[src/rtl/tt_gate_pkg.sv]
// Shared types and constants for the truth-table gate evaluator.
// Config FSM states, table-width helper and default table.
package tt_gate_pkg;

  typedef enum logic [1:0] {
    IDLE,
    SHIFT,
    COMMIT
  } cfg_state_t;

  localparam logic [7:0] TT_INIT_DEF = 8'hF4;

  function automatic int tt_width(input int n);
    return 1 << n;
  endfunction

endpackage

[src/rtl/tt_gate_eval_cfg_loader.sv]
// Serial truth-table loader: shifts bits MSB-first into a shadow table
// and raises a one-cycle commit strobe once a full table has arrived.
module tt_cfg_loader
  import tt_gate_pkg::*;
#(
  parameter int TT_W = 8
) (
  input  logic            clk,
  input  logic            reset,
  input  logic            cfg_valid,
  input  logic            cfg_bit,
  input  logic            cfg_abort,
  output logic            cfg_ready,
  output logic [TT_W-1:0] shadow,
  output logic            commit
);

  localparam int CW = $clog2(TT_W) + 1;

  cfg_state_t      r_state;
  cfg_state_t      w_state_n;
  logic [TT_W-1:0] r_shadow;
  logic [TT_W-1:0] w_shadow_n;
  logic [CW-1:0]   r_cnt;
  logic [CW-1:0]   w_cnt_n;
  logic            w_acc;

  // Ready depends on state only, never on cfg_valid.
  assign cfg_ready = (r_state != COMMIT);
  assign w_acc     = cfg_valid && cfg_ready;
  assign shadow    = r_shadow;
  assign commit    = (r_state == COMMIT);

  // State, shadow table and bit counter registers.
  always_ff @(posedge clk or posedge reset) begin
    if (reset) begin
      r_state  <= IDLE;
      r_shadow <= '0;
      r_cnt    <= '0;
    end else begin
      r_state  <= w_state_n;
      r_shadow <= w_shadow_n;
      r_cnt    <= w_cnt_n;
    end
  end

  // Next-state logic; abort in SHIFT beats a same-cycle bit.
  always_comb begin
    w_state_n  = r_state;
    w_shadow_n = r_shadow;
    w_cnt_n    = r_cnt;
    unique case (r_state)
      IDLE: begin
        if (w_acc) begin
          w_shadow_n = {{(TT_W-1){1'b0}}, cfg_bit};
          w_cnt_n    = CW'(1);
          w_state_n  = SHIFT;
        end
      end
      SHIFT: begin
        if (cfg_abort) begin
          w_shadow_n = '0;
          w_cnt_n    = '0;
          w_state_n  = IDLE;
        end else if (w_acc) begin
          w_shadow_n = {r_shadow[TT_W-2:0], cfg_bit};
          w_cnt_n    = r_cnt + CW'(1);
          if (r_cnt == CW'(TT_W - 1))
            w_state_n = COMMIT;
        end
      end
      COMMIT: begin
        w_cnt_n   = '0;
        w_state_n = IDLE;
      end
      default: begin
        w_state_n = IDLE;
      end
    endcase
  end

endmodule

[src/rtl/tt_gate_eval.sv]
// Reprogrammable N_IN-input truth-table gate with a valid/ready
// output register; the table is reloadable over a serial port.
module tt_gate_eval
  import tt_gate_pkg::*;
#(
  parameter  int          N_IN    = 3,
  localparam int          TT_W    = tt_width(N_IN),
  parameter  logic [63:0] TT_INIT = 64'(TT_INIT_DEF)
) (
  input  logic            clk,
  input  logic            reset,
  input  logic            cfg_valid,
  input  logic            cfg_bit,
  output logic            cfg_ready,
  input  logic            cfg_abort,
  output logic            cfg_done,
  input  logic            in_valid,
  input  logic [N_IN-1:0] in_vec,
  output logic            in_ready,
  output logic            out_valid,
  output logic            out,
  input  logic            out_ready,
  output logic [TT_W-1:0] tt_active
);

  logic [TT_W-1:0] r_tt_active;
  logic [TT_W-1:0] w_shadow;
  logic            w_commit;
  logic [N_IN-1:0] w_idx;
  logic            w_accept;
  logic            r_out;
  logic            r_out_valid;

  tt_cfg_loader #(
    .TT_W(TT_W)
  ) u_loader (
    .clk      (clk),
    .reset    (reset),
    .cfg_valid(cfg_valid),
    .cfg_bit  (cfg_bit),
    .cfg_abort(cfg_abort),
    .cfg_ready(cfg_ready),
    .shadow   (w_shadow),
    .commit   (w_commit)
  );

  // Row 0 is the MSB, so the bit index is the complement of the row.
  assign w_idx     = ~in_vec;
  assign in_ready  = !r_out_valid || out_ready;
  assign w_accept  = in_valid && in_ready;
  assign cfg_done  = w_commit;
  assign tt_active = r_tt_active;
  assign out       = r_out;
  assign out_valid = r_out_valid;

  // Active table: swapped at the end of the commit cycle.
  always_ff @(posedge clk or posedge reset) begin
    if (reset)
      r_tt_active <= TT_INIT[TT_W-1:0];
    else if (w_commit)
      r_tt_active <= w_shadow;
  end

  // Single result register; result value holds after it drains.
  always_ff @(posedge clk or posedge reset) begin
    if (reset) begin
      r_out       <= 1'b0;
      r_out_valid <= 1'b0;
    end else if (w_accept) begin
      r_out       <= r_tt_active[w_idx];
      r_out_valid <= 1'b1;
    end else if (out_ready) begin
      r_out_valid <= 1'b0;
    end
  end

endmodule

[config.mk]
export PLATFORM = asap7
export DESIGN_NAME = tt_gate_eval
export DESIGN_NICKNAME = d
export VERILOG_FILES = /design/src/rtl/tt_gate_pkg.sv /design/src/rtl/tt_gate_eval_cfg_loader.sv /design/src/rtl/tt_gate_eval.sv
export SDC_FILE = /design/constraint.sdc
export NUM_CORES = 1
export LEC_CHECK = 0
export ABC_AREA = 1
export BUFFER_PORTS_ARGS = -buffer_cell BUFx2_ASAP7_75t_R
export CAP_MARGIN = 5
export CORE_ASPECT_RATIO = 1.2
export CORE_MARGIN = 1
export CORE_UTILIZATION = 50
export CORNER = BC
export DETAILED_ROUTE_END_ITERATION = 7
export PLACE_DENSITY = 0.75
export SLEW_MARGIN = 40
export SYNTH_ARGS = -nofsm -noshare
export SYNTH_HDL_FRONTEND = slang
export SYNTH_SLANG_ARGS = --single-unit
[constraint.sdc]
# times in ps, capacitances in fF
create_clock -name clk -period 154 [get_ports clk]
set_input_delay 30.8 -clock clk [delete_from_list [all_inputs] [get_ports clk]]
set_output_delay 30.8 -clock clk [all_outputs]
set_load 0.5 [all_outputs]
==> reports/qor.csv, run 1 <==
stage,metric,value,unit
status,status,"complete, but fails checks",
status,violations in the final reports,setup timing,
routing,via count of the routed design,1436,
setup_path,most frequent cell on the critical path,BUFx3_ASAP7_75t_R,
yosys,most area-consuming cells after synthesis,"DFFASRHQNx1_ASAP7_75t_R, NAND2x1_ASAP7_75t_R, OAI21x1_ASAP7_75t_R, AO21x1_ASAP7_75t_R, INVx1_ASAP7_75t_R",
sta,highest achievable clock rate,6064,MHz
sta,slew at the pin closest to its max-slew limit,69.92,ps
yosys,Seq cells post-synth,24,
power_and_ir_drop,maximum VDD drop,8.962,mV
routing,post-detailed-route count of antenna-violating nets,0,
yosys,number of library cell types mapped by synthesis,22,
grt,global route total overflow,0,
clock_tree,Clock H-tree levels,1,
finish,area of the multi-input gates,9.521,µm²
setup_path,data arrival time of the critical path,134,ps
finish,fill cell count,218,
routing,drt wl/cell,1.335,µm
floorplan,horizontal die dimension,7.880,µm
setup_path,worst-path cell with the longest stage delay,DFFASRHQNx1_ASAP7_75t_R,
finish,share of post-route cells with drive strength above 1,27.85,%
yosys,"share of synthesized cell area in and, or, nand and nor gates",29.23,%
sta,final sum of negative setup slack,-61.66,ps
power_and_ir_drop,total internal power,352.4,µW
routing,number of vias per cell,5.338,
setup_path,critical-path cell list,"BUFx3, NOR2x2, INVx3, BUFx3",
yosys,share of the synthesized area in the top cell type,43.85,%
power_and_ir_drop,Sw Ratio,40.99,%
yosys,sequential fraction of the synthesis area,43.85,%
routing,1st-iter DRT viols,21,
clock_tree,number of sinks driven by the clock tree,24,
placement,Setup WS pre-CTS,4.296,ps
setup_path,kind of start point of the critical path,flip-flop,
floorplan,core box area,39.37,µm²
sta,unrepaired setup endpoints after global routing,true,
sta,worst hold slack across all endpoints,4.208,ps
hold_path,type of the most critical hold path,input port to async pin,
yosys,parity-gate share of the synthesized area counting xor and xnor cells,0.7730,%
clock_tree,clock-pin slew on the worst setup and hold paths,30,ps
yosys,"post-synthesis share of cell area spent on full adders, half adders and majority gates",0,%
routing,first drt pass iteration count,3,
power_and_ir_drop,power density over the cells,22490,mW/mm²
yosys,library cell with the largest summed area after synthesis,DFFASRHQNx1_ASAP7_75t_R,
power_and_ir_drop,Sequential Power Share,33.3,%
finish,area of all sequential standard cells,9.098,µm²
sta,number of hold violations in the final report,0,
run,count of maximum capacitance violations,0,
clock_tree,cts-stage hold buffer count,0,
power_and_ir_drop,power share of the clock group,21.3,%
floorplan,Die Footprint,71.36,µm²
routing,overall routed net length,359,µm
power_and_ir_drop,Net Switching,244.8,µW
floorplan,standard-cell row count,25,
grt,overall fraction of global-route tracks in use,6.828,%
placement,final weighted congestion in routability-driven placement,0.4888,
floorplan,number of primary I/O pins,23,
power_and_ir_drop,cell leakage power,0.01330,µW
grt,largest net degree at the start of global routing,14,
setup_path,largest driver fanout on the critical path,4,
clock_tree,clock buffer count from CTS,3,
clock_tree,cell at the root of the clock tree,BUFx2_ASAP7_75t_R,
finish,antenna diode instance count,0,
setup_path,CP Buf/Inv Count,3,
floorplan,vertical die dimension,9.056,µm
setup_path,Critical Setup Path Class,flip-flop to output port,
clock_tree,latest clock arrival within the worst-skew pair,36,ps
setup_path,kind of cell with the highest combined delay on the critical path,flip-flops,
yosys,post-synthesis compound-gate area fraction,15.88,%
grt,via count of the first global-routing pass,1445,
sta,Worst Clk Skew,3.064,ps
yosys,average cell area after synthesis,0.1321,µm²
sta,"Min Clock Period, post-route",164.9,ps
setup_path,CP required,123,ps
clock_tree,CTS tree,done,
grt,first-pass GRT wire length,616,µm
power_and_ir_drop,combinational share of power,45.4,%
yosys,gate count of the mapped netlist,157,
setup_path,FF-to-FF Start,u_loader.r_state[0],
clock_tree,Max clock buf depth,2,
floorplan,starting density of the core,52.70,%
yosys,Synth Warn #,1,
setup_path,largest stage delay on the critical path,47,ps
routing,Post-route DRC,0,
sta,share of the cycle needed by the critical path after routing,107.1,%
setup_path,first element of the critical path,u_loader.r_state[1],
setup_path,CP endpoint kind,output port,
placement,number of buffers inserted by port buffering,22,
finish,area grow syn2layout,27.97,%
placement,HPWL after detailed placement,293.5,µm
finish,Final nets,230,
sta,worst relative slew slack,78.15,%
sta,worst setup margin,-10.91,ps
sta,setup violation total in the final timing report,15,
yosys,area of the mapped netlist,20.75,µm²
yosys,largest family of logic cells by synthesized area,simple AND/OR/NAND/NOR gates,
sta,Final Max Slew Viols,0,
==> cells by family (layout without fill, tap and decap cells) <==
| kind of cell | Yosys count | in the layout |
|---|---|---|
| xor+xnor | 1 | 1 |
| buf+inv | 40 | 79 |
| other cells | 1 | 24 |
| simple gates | 59 | 59 |
| flops | 24 | 24 |
| compound gates | 32 | 32 |
==> cells in the final DEF (no fill, tap or decap) <==
| cell type | count |
|---|---|
| NOR3x2_ASAP7_75t_R | 1 |
| AOI21x1_ASAP7_75t_R | 1 |
| NAND3x1_ASAP7_75t_R | 2 |
| XOR2x2_ASAP7_75t_R | 1 |
| OR5x1_ASAP7_75t_R | 7 |
| NAND2x2_ASAP7_75t_R | 4 |
| INVx1_ASAP7_75t_R | 30 |
| AOI211x1_ASAP7_75t_R | 1 |
| NOR2x1_ASAP7_75t_R | 15 |
| NOR2x2_ASAP7_75t_R | 2 |
| AND2x2_ASAP7_75t_R | 4 |
| BUFx8_ASAP7_75t_R | 1 |
| DFFASRHQNx1_ASAP7_75t_R | 24 |
| INVx3_ASAP7_75t_R | 2 |
| BUFx3_ASAP7_75t_R | 16 |
| AO21x1_ASAP7_75t_R | 17 |
| INVx2_ASAP7_75t_R | 2 |
| NAND2x1_ASAP7_75t_R | 24 |
| BUFx6f_ASAP7_75t_R | 3 |
| BUFx2_ASAP7_75t_R | 24 |
| INVx4_ASAP7_75t_R | 1 |
| TIEHIx1_ASAP7_75t_R | 24 |
| OAI21x1_ASAP7_75t_R | 13 |
==> final cells by class <==
type                    count  area share [%]
clock buffers               4           1.483
inverters                  35           6.260
multi-input cells          92           35.86
flip-flops and latches     24           34.27
well taps                  50           5.491
tie cells                  24           3.954
repair buffers             40           12.69
==> through the flow <==
step / area, µm² / std cells / util, % / power (µW)
floorplan: 21.75 / 180 / - / 398.8
global placement: 25.30 / 257 / 64.26 / 436.1
detailed placement: 25.30 / 257 / 64.26 / 441.8
CTS: 26.13 / 265 / 66.37 / 578.4
global route: 26.55 / 269 / 67.44 / 616.7
finish: 26.55 / 269 / 67.44 / 597.2
==> synthesized netlist by cell type, drive strengths merged <==
| cell | number |
|---|---|
| DFFASRHQN | 24 |
| NOR3 | 1 |
| AO21 | 17 |
| AOI21 | 1 |
| AOI211 | 1 |
| INV | 35 |
| NOR2 | 17 |
| XOR2 | 1 |
| OAI21 | 13 |
| NAND2 | 28 |
| BUF | 5 |
| TIEHI | 1 |
| OR5 | 7 |
| NAND3 | 2 |
| AND2 | 4 |
==> timing repair <==
action,CTS,global route
pin swaps,8,7
setup buffers,4,4
gates resized for setup,4,2
setup endpoints to repair,3,16
==> sequential cells by signal (all words and copies together) (netlist names) <==
name              cells
tt_active             8
u_loader.shadow       8
u_loader.r_cnt        4
u_loader.r_state      2
out                   1
out_valid             1
==> worst paths after layout <==
path	end	slack (ps)	cells after the start
max	cfg_ready	-11	4
min	tt_active[3]	4	2
max reg2reg	u_loader.shadow[1]	-6	7
min reg2reg	u_loader.shadow[7]	47	3
max in group asynchronous	u_loader.shadow[1]	100	3
min in group clk	out_valid	5	2
==> power by group through the flow <==
stage	clock network [µW]	logic (µW)	registers, µW
after floorplan	0	193	206
after global placement	0	233	203
after detailed placement	0	238	204
after CTS	127	252	199
after global routing	134	283	200
final	127	271	199
==> layer usage <==
metal | up-vias | GRT usage, % | wire, µm | share of wire, %
M1 | 585 | - | - | -
M3 | 48 | 16.20 | 212 | 59
M2 | 791 | 12.13 | 109 | 30
M5 | 0 | 2.658 | 14 | 3.9
M4 | 12 | 1.803 | 23 | 6.4
M7 | - | 0 | 0 | 0
M6 | 0 | 0 | 0 | 0
(Power assumes the default switching activity.)
==> inputs of run 2 (changes only) <==
--- a/config.mk
+++ b/config.mk
@@ -10,10 +10,9 @@
 export CAP_MARGIN = 5
 export CORE_ASPECT_RATIO = 1.2
 export CORE_MARGIN = 1
-export CORE_UTILIZATION = 50
+export CORE_UTILIZATION = 40
 export CORNER = BC
 export DETAILED_ROUTE_END_ITERATION = 7
-export PLACE_DENSITY = 0.75
 export SLEW_MARGIN = 40
 export SYNTH_ARGS = -nofsm -noshare
 export SYNTH_HDL_FRONTEND = slang
==> reports/qor.csv, run 2 (same netlist as run 1, synthesis figures left out) <==
stage,metric,value,unit
setup_path,Reg-to-Reg End,u_loader.r_cnt[3],
power_and_ir_drop,maximum VDD drop,4.378,mV
routing,first drt pass iteration count,2,
grt,first-pass GRT wire length,613,µm
routing,1st-iter DRT viols,33,
placement,number of buffers inserted by port buffering,22,
setup_path,CP endpoint kind,output port,
setup_path,CP Buf/Inv Count,3,
setup_path,reg-to-reg setup timing slack,-8,ps
routing,via count of the routed design,1390,
status,violations in the final reports,setup timing,
routing,M3 wire len,200,µm
clock_tree,Clock H-tree levels,1,
run,count of maximum capacitance violations,0,
clock_tree,cts-stage hold buffer count,0,
floorplan,core box area,49.40,µm²
clock_tree,Max clock buf depth,2,
setup_path,Critical Setup Path Class,flip-flop to output port,
setup_path,largest stage delay on the critical path,55,ps
placement,final weighted congestion in routability-driven placement,0.5043,
setup_path,kind of start point of the critical path,flip-flop,
routing,Post-route DRC,0,
floorplan,starting density of the core,42.00,%
finish,Final nets,228,
sta,worst hold slack across all endpoints,5.162,ps
grt,via count of the first global-routing pass,1405,
sta,share of the cycle needed by the critical path after routing,105.6,%
hold_path,Hold Path Origin,in_valid,
setup_path,reg2reg path depth,7,
hold_path,type of the most critical hold path,input port to flip-flop,
routing,post-detailed-route count of antenna-violating nets,0,
clock_tree,number of sinks driven by the clock tree,24,
setup_path,CP required,123,ps
setup_path,data arrival time of the critical path,132,ps
setup_path,worst-path cell with the longest stage delay,DFFASRHQNx1_ASAP7_75t_R,
setup_path,FF-to-FF Start,u_loader.r_state[0],
sta,highest achievable clock rate,6148,MHz
placement,HPWL after detailed placement,289.4,µm
routing,overall routed net length,352,µm
sta,number of hold violations in the final report,0,
floorplan,vertical die dimension,9.889,µm
setup_path,critical-path cell list,"INVx4, NOR2x2, INVx3, BUFx3",
grt,largest net degree at the start of global routing,14,
hold_path,worst hold path cell count,2,
floorplan,horizontal die dimension,8.574,µm
hold_path,worst hold endpoint,out_valid,
sta,slew at the pin closest to its max-slew limit,84.79,ps
sta,worst relative slew slack,73.50,%
floorplan,Die Footprint,84.79,µm²
clock_tree,CTS tree,done,
finish,area grow syn2layout,29.59,%
sta,"Min Clock Period, post-route",162.6,ps
status,status,"complete, but fails checks",
floorplan,standard-cell row count,28,
sta,worst setup margin,-8.649,ps
routing,M4 wire length,16,µm
clock_tree,cell at the root of the clock tree,BUFx2_ASAP7_75t_R,
finish,antenna diode instance count,0,
clock_tree,clock buffer count from CTS,3,
power_and_ir_drop,power density over the cells,21790,mW/mm²
grt,overall fraction of global-route tracks in use,5.503,%
finish,fill cell count,271,
finish,highest-count cells in the layout ignoring fill and taps,"INVx1_ASAP7_75t_R, BUFx2_ASAP7_75t_R, DFFASRHQNx1_ASAP7_75t_R, TIEHIx1_ASAP7_75t_R, NAND2x1_ASAP7_75t_R",
sta,Worst Clk Skew,3.119,ps
routing,M2 wire length,123,µm
finish,share of post-route cells with drive strength above 1,29.49,%
finish,final std cells w/o fill,273,
routing,number of vias per cell,5.092,
sta,unrepaired setup endpoints after global routing,true,
setup_path,kind of cell with the highest combined delay on the critical path,flip-flops,
clock_tree,clock-pin slew on the worst setup and hold paths,30,ps
grt,global route total overflow,0,
power_and_ir_drop,cell leakage power,0.01348,µW
setup_path,first element of the critical path,u_loader.r_state[0],
finish,most frequent standard cell in the layout excluding fill and tap cells,INVx1_ASAP7_75t_R,
sta,Final Max Slew Viols,0,
sta,setup violation total in the final timing report,15,
setup_path,largest driver fanout on the critical path,3,
routing,drt wl/cell,1.289,µm
placement,Cells after DPL,264,
floorplan,number of primary I/O pins,23,
clock_tree,latest clock arrival within the worst-skew pair,36,ps
[run 2: changes by cell type in the layout (fill, tap and decap cells not counted), sizes merged]
cell	change
BUF	-2
[run 2: worst max-delay path by stage]
stage,endpoint,slack (ps),cells past startpoint
2_1_floorplan,u_loader.r_cnt[3],-4,6
3_3_place_gp,u_loader.r_cnt[3],-0.9,6
3_5_place_dp,u_loader.r_cnt[3],-4,6
4_1_cts,cfg_ready,-10,4
5_1_grt,u_loader.r_cnt[3],-14,7
6_report,cfg_ready,-9,4
[run 2: power breakdown]
| part | switching, µW | internal [µW] | total [µW] |
|---|---|---|---|
| sequential | 20.1 | 179 | 199 |
| combinational | 153 | 107 | 260 |
| clock | 71.0 | 55.9 | 127 |
[run 2: metal layers]
layer / up-vias / GRT usage, % / share of wire, %
M6: 0 / 0 / 0
M7: - / 0 / 0
M3: 49 / 12.71 / 57
M1: 580 / - / -
M5: 0 / 1.964 / 3.4
M4: 14 / 1.090 / 4.5
M2: 747 / 10.71 / 35
[run 2: repair_timing]
item | 4_1_cts | 5_1_grt
setup buffers | 4 | 1
endpoints found under the setup margin | 13 | 22
hold endpoints to repair | 0 | 0
gates resized for setup | 8 | 6
pin swaps | 12 | 9
[run 2: through the flow]
step	setup TNS (ps)	worst slack [ps]	utilization (%)	area, µm²	total power [µW]
floorplan	-11.08	-4.382	-	21.75	398.8
global placement	-0.9022	-0.9022	51.62	25.50	441.9
detailed placement	-15.19	-3.939	51.62	25.50	445.7
CTS	-108.2	-9.520	53.63	26.49	582.9
global route	-177.0	-14.48	54.43	26.89	607.1
finish	-93.15	-8.649	54.43	26.89	585.8
[run 2: cell type report]
class | instances | area (µm²) | share of cell area (%)
Clock buffer | 4 | 0.3937 | 1.464
Inverter | 35 | 1.691 | 6.291
Multi-Input combinational cell | 92 | 9.769 | 36.33
Sequential cell | 24 | 9.098 | 33.84
Tap cell | 56 | 1.633 | 6.074
Tie cell | 24 | 1.050 | 3.905
Timing Repair Buffer | 38 | 3.251 | 12.09
==> inputs of run 3 (changes only) <==
--- a/config.mk
+++ b/config.mk
@@ -5,7 +5,6 @@
 export SDC_FILE = /design/constraint.sdc
 export NUM_CORES = 1
 export LEC_CHECK = 0
-export ABC_AREA = 1
 export BUFFER_PORTS_ARGS = -buffer_cell BUFx2_ASAP7_75t_R
 export CAP_MARGIN = 5
 export CORE_ASPECT_RATIO = 1.2
==> reports/qor.csv, run 3 <==
stage,metric,value,unit
placement,Cells after DPL,237,
finish,area of the multi-input gates,8.588,µm²
grt,via count of the first global-routing pass,1397,
floorplan,vertical die dimension,9.667,µm
finish,antenna diode instance count,0,
setup_path,largest driver fanout on the critical path,2,
power_and_ir_drop,power share of the clock group,27.2,%
placement,number of buffers inserted by port buffering,22,
floorplan,starting density of the core,41.03,%
yosys,sequential fraction of the synthesis area,46.43,%
yosys,"FFs w/ async S/R, synth",100.0,%
yosys,area of the mapped netlist,19.60,µm²
yosys,"share of synthesized cell area in and, or, nand and nor gates",20.24,%
floorplan,Die Footprint,81.10,µm²
clock_tree,clock-pin slew on the worst setup and hold paths,31,ps
hold_path,type of the most critical hold path,input port to flip-flop,
power_and_ir_drop,total internal power,240.1,µW
power_and_ir_drop,maximum VDD drop,3.725,mV
power_and_ir_drop,cell leakage power,0.01274,µW
routing,overall routed net length,337,µm
grt,M3 usage,12.97,%
sta,worst hold slack across all endpoints,4.715,ps
clock_tree,Clock H-tree levels,1,
grt,global route total overflow,0,
clock_tree,latest clock arrival within the worst-skew pair,37,ps
setup_path,CP endpoint kind,output port,
hold_path,Hold Path Origin,in_valid,
power_and_ir_drop,combinational share of power,30.1,%
sta,Worst Clk Skew,3.690,ps
routing,drt wl/cell,1.359,µm
grt,global-route M4 utilization,1.680,%
floorplan,horizontal die dimension,8.389,µm
yosys,Commonest cells post-synth,"DFFASRHQNx1_ASAP7_75t_R, INVx1_ASAP7_75t_R, NAND2x1_ASAP7_75t_R",
sta,"Min Clock Period, post-route",162.9,ps
yosys,primary flip-flop cell chosen by synthesis mapping,DFFASRHQNx1_ASAP7_75t_R,
setup_path,Critical Setup Path Class,flip-flop to output port,
clock_tree,number of sinks driven by the clock tree,24,
sta,setup violation total in the final timing report,3,
yosys,average cell area after synthesis,0.1441,µm²
setup_path,worst-path cell with the longest stage delay,DFFASRHQNx1_ASAP7_75t_R,
power_and_ir_drop,power density over the cells,15300,mW/mm²
yosys,Synth Warn #,1,
yosys,share of the synthesized area in the top cell type,46.43,%
placement,HPWL after detailed placement,272.3,µm
setup_path,most frequent cell on the critical path,BUFx6f_ASAP7_75t_R,
sta,share of the cycle needed by the critical path after routing,105.8,%
grt,first-pass GRT wire length,566,µm
clock_tree,clock buffer count from CTS,3,
yosys,parity-gate share of the synthesized area counting xor and xnor cells,0,%
status,violations in the final reports,setup timing,
yosys,gate count of the mapped netlist,136,
finish,area of all sequential standard cells,9.098,µm²
finish,fill cell count,265,
setup_path,data arrival time of the critical path,132,ps
yosys,most area-consuming cells after synthesis,"DFFASRHQNx1_ASAP7_75t_R, OA21x2_ASAP7_75t_R, NAND2x1_ASAP7_75t_R, OAI21x1_ASAP7_75t_R, INVx1_ASAP7_75t_R",
grt,overall fraction of global-route tracks in use,5.514,%
routing,number of vias per cell,5.585,
power_and_ir_drop,Sequential Power Share,42.7,%
clock_tree,cell at the root of the clock tree,BUFx2_ASAP7_75t_R,
sta,highest achievable clock rate,6140,MHz
clock_tree,Max clock buf depth,2,
routing,post-detailed-route count of antenna-violating nets,0,
sta,worst setup margin,-8.859,ps
setup_path,largest stage delay on the critical path,47,ps
floorplan,standard-cell row count,28,
sta,slew at the pin closest to its max-slew limit,97.21,ps
finish,area grow syn2layout,27.75,%
grt,largest net degree at the start of global routing,17,
setup_path,first element of the critical path,u_loader.r_state[0],
floorplan,number of primary I/O pins,23,
finish,highest-count cells in the layout ignoring fill and taps,"BUFx2_ASAP7_75t_R, DFFASRHQNx1_ASAP7_75t_R, TIEHIx1_ASAP7_75t_R, INVx1_ASAP7_75t_R, NAND2x1_ASAP7_75t_R",
setup_path,CP required,123,ps
placement,final weighted congestion in routability-driven placement,0.5290,
sta,worst relative slew slack,69.62,%
finish,Final nets,203,
routing,first drt pass iteration count,2,
setup_path,kind of start point of the critical path,flip-flop,
setup_path,FF-to-FF Start,u_loader.r_state[0],
finish,final std cells w/o fill,248,
yosys,Seq cells post-synth,24,
clock_tree,CTS tree,done,
setup_path,critical-path cell list,"BUFx6f, NAND2x2, INVx6, BUFx6f",
yosys,library cell with the largest summed area after synthesis,DFFASRHQNx1_ASAP7_75t_R,
power_and_ir_drop,Sw Ratio,37.29,%
grt,global-route layer with the greatest usage,M3,
floorplan,core box area,47.76,µm²
routing,via count of the routed design,1385,
run,count of maximum capacitance violations,0,
sta,unrepaired setup endpoints after global routing,true,
routing,1st-iter DRT viols,12,
yosys,"post-synthesis share of cell area spent on full adders, half adders and majority gates",0,%
power_and_ir_drop,Net Switching,142.8,µW
sta,Final Max Slew Viols,0,
yosys,largest family of logic cells by synthesized area,compound AO/OA/AOI/OAI gates,
grt,global routing usage on M2,10.06,%
routing,Post-route DRC,0,
status,status,"complete, but fails checks",
yosys,number of library cell types mapped by synthesis,30,
finish,share of post-route cells with drive strength above 1,36.98,%
sta,number of hold violations in the final report,0,
yosys,post-synthesis compound-gate area fraction,22.99,%
yosys,most frequently used cell type in the post-synthesis netlist,DFFASRHQNx1_ASAP7_75t_R,
==> run 3: cell count changes after synthesis, moves of 3 or more <==
cell	change
OA21x2_ASAP7_75t_R	+13
AO21x1_ASAP7_75t_R	-12
INVx1_ASAP7_75t_R	-12
NAND2x1_ASAP7_75t_R	-9
NOR2x1_ASAP7_75t_R	-9
AND3x1_ASAP7_75t_R	+5
OA211x2_ASAP7_75t_R	+5
OAI21x1_ASAP7_75t_R	-4
NAND2x2_ASAP7_75t_R	-3
==> run 3: cell type report <==
type / instances / share of cell area [%]
Sequential cell: 24 / 36.34
Multi-Input combinational cell: 81 / 34.30
Timing Repair Buffer: 37 / 12.87
Tap cell: 56 / 6.523
Inverter: 22 / 4.601
Tie cell: 24 / 4.193
Clock buffer: 3 / 0.8736
Clock inverter: 1 / 0.2912
==> run 3: timing repair <==
action	4_1_cts	5_1_grt
setup endpoints to repair	2	14
cloned	0	0
setup buffers	4	3
resized for setup	4	4
pin swaps	1	5
hold buffers	0	0
==> run 3: metal layers <==
layer / wire [µm] / vias to the layer above
M7: 0 / -
M2: 115 / 771
M4: 24 / 14
M6: 0 / 0
M1: - / 550
M5: 11 / 0
M3: 186 / 50
==> run 3: critical path: cells and delay by family, from the launching register on <==
| kind | cells | cell delay [ps] |
|---|---|---|
| simple gates | 1 | 13 |
| flops | 1 | 47 |
| buf+inv | 3 | 34 |
==> run 3: logic make-up after synthesis <==
family,Yosys count
buffers and inverters,30
AND/OR/NAND/NOR,41
other,1
flip-flops,24
AO/OA/AOI/OAI,40
==> run 3: worst paths after layout <==
kind / to / slack, ps / cells after the start
min in group asynchronous: u_loader.shadow[0] / 9 / 2
hold reg to reg: u_loader.shadow[7] / 41 / 1
hold / removal: out_valid / 5 / 3
setup / recovery: cfg_done / -9 / 4
max in group asynchronous: u_loader.r_cnt[3] / 87 / 3
setup reg to reg: u_loader.r_cnt[2] / -0.8 / 6
==> run 3: per-stage QoR <==
| step | total power (µW) | setup slack [ps] | utilization (%) | TNS (ps) | cell area, µm² |
|---|---|---|---|---|---|
| 4_1_cts | 378.0 | -9.513 | 51.65 | -21.24 | 24.67 |
| 3_3_place_gp | 263.5 | 9.225 | 49.66 | 0 | 23.72 |
| 3_5_place_dp | 264.5 | 7.572 | 49.66 | 0 | 23.72 |
| 2_1_floorplan | 241.8 | 6.817 | - | 0 | 20.60 |
| 6_report | 383.0 | -8.859 | 52.41 | -16.79 | 25.03 |
| 5_1_grt | 395.7 | -12.58 | 52.41 | -31.34 | 25.03 |
==> run 3: power by group through the flow <==
stage | clock network [µW] | logic [µW] | registers [µW]
2_1_floorplan | 0 | 71.1 | 171
3_3_place_gp | 0 | 95.4 | 168
3_5_place_dp | 0 | 96.2 | 168
4_1_cts | 106 | 108 | 163
5_1_grt | 111 | 121 | 164
6_report | 104 | 115 | 163
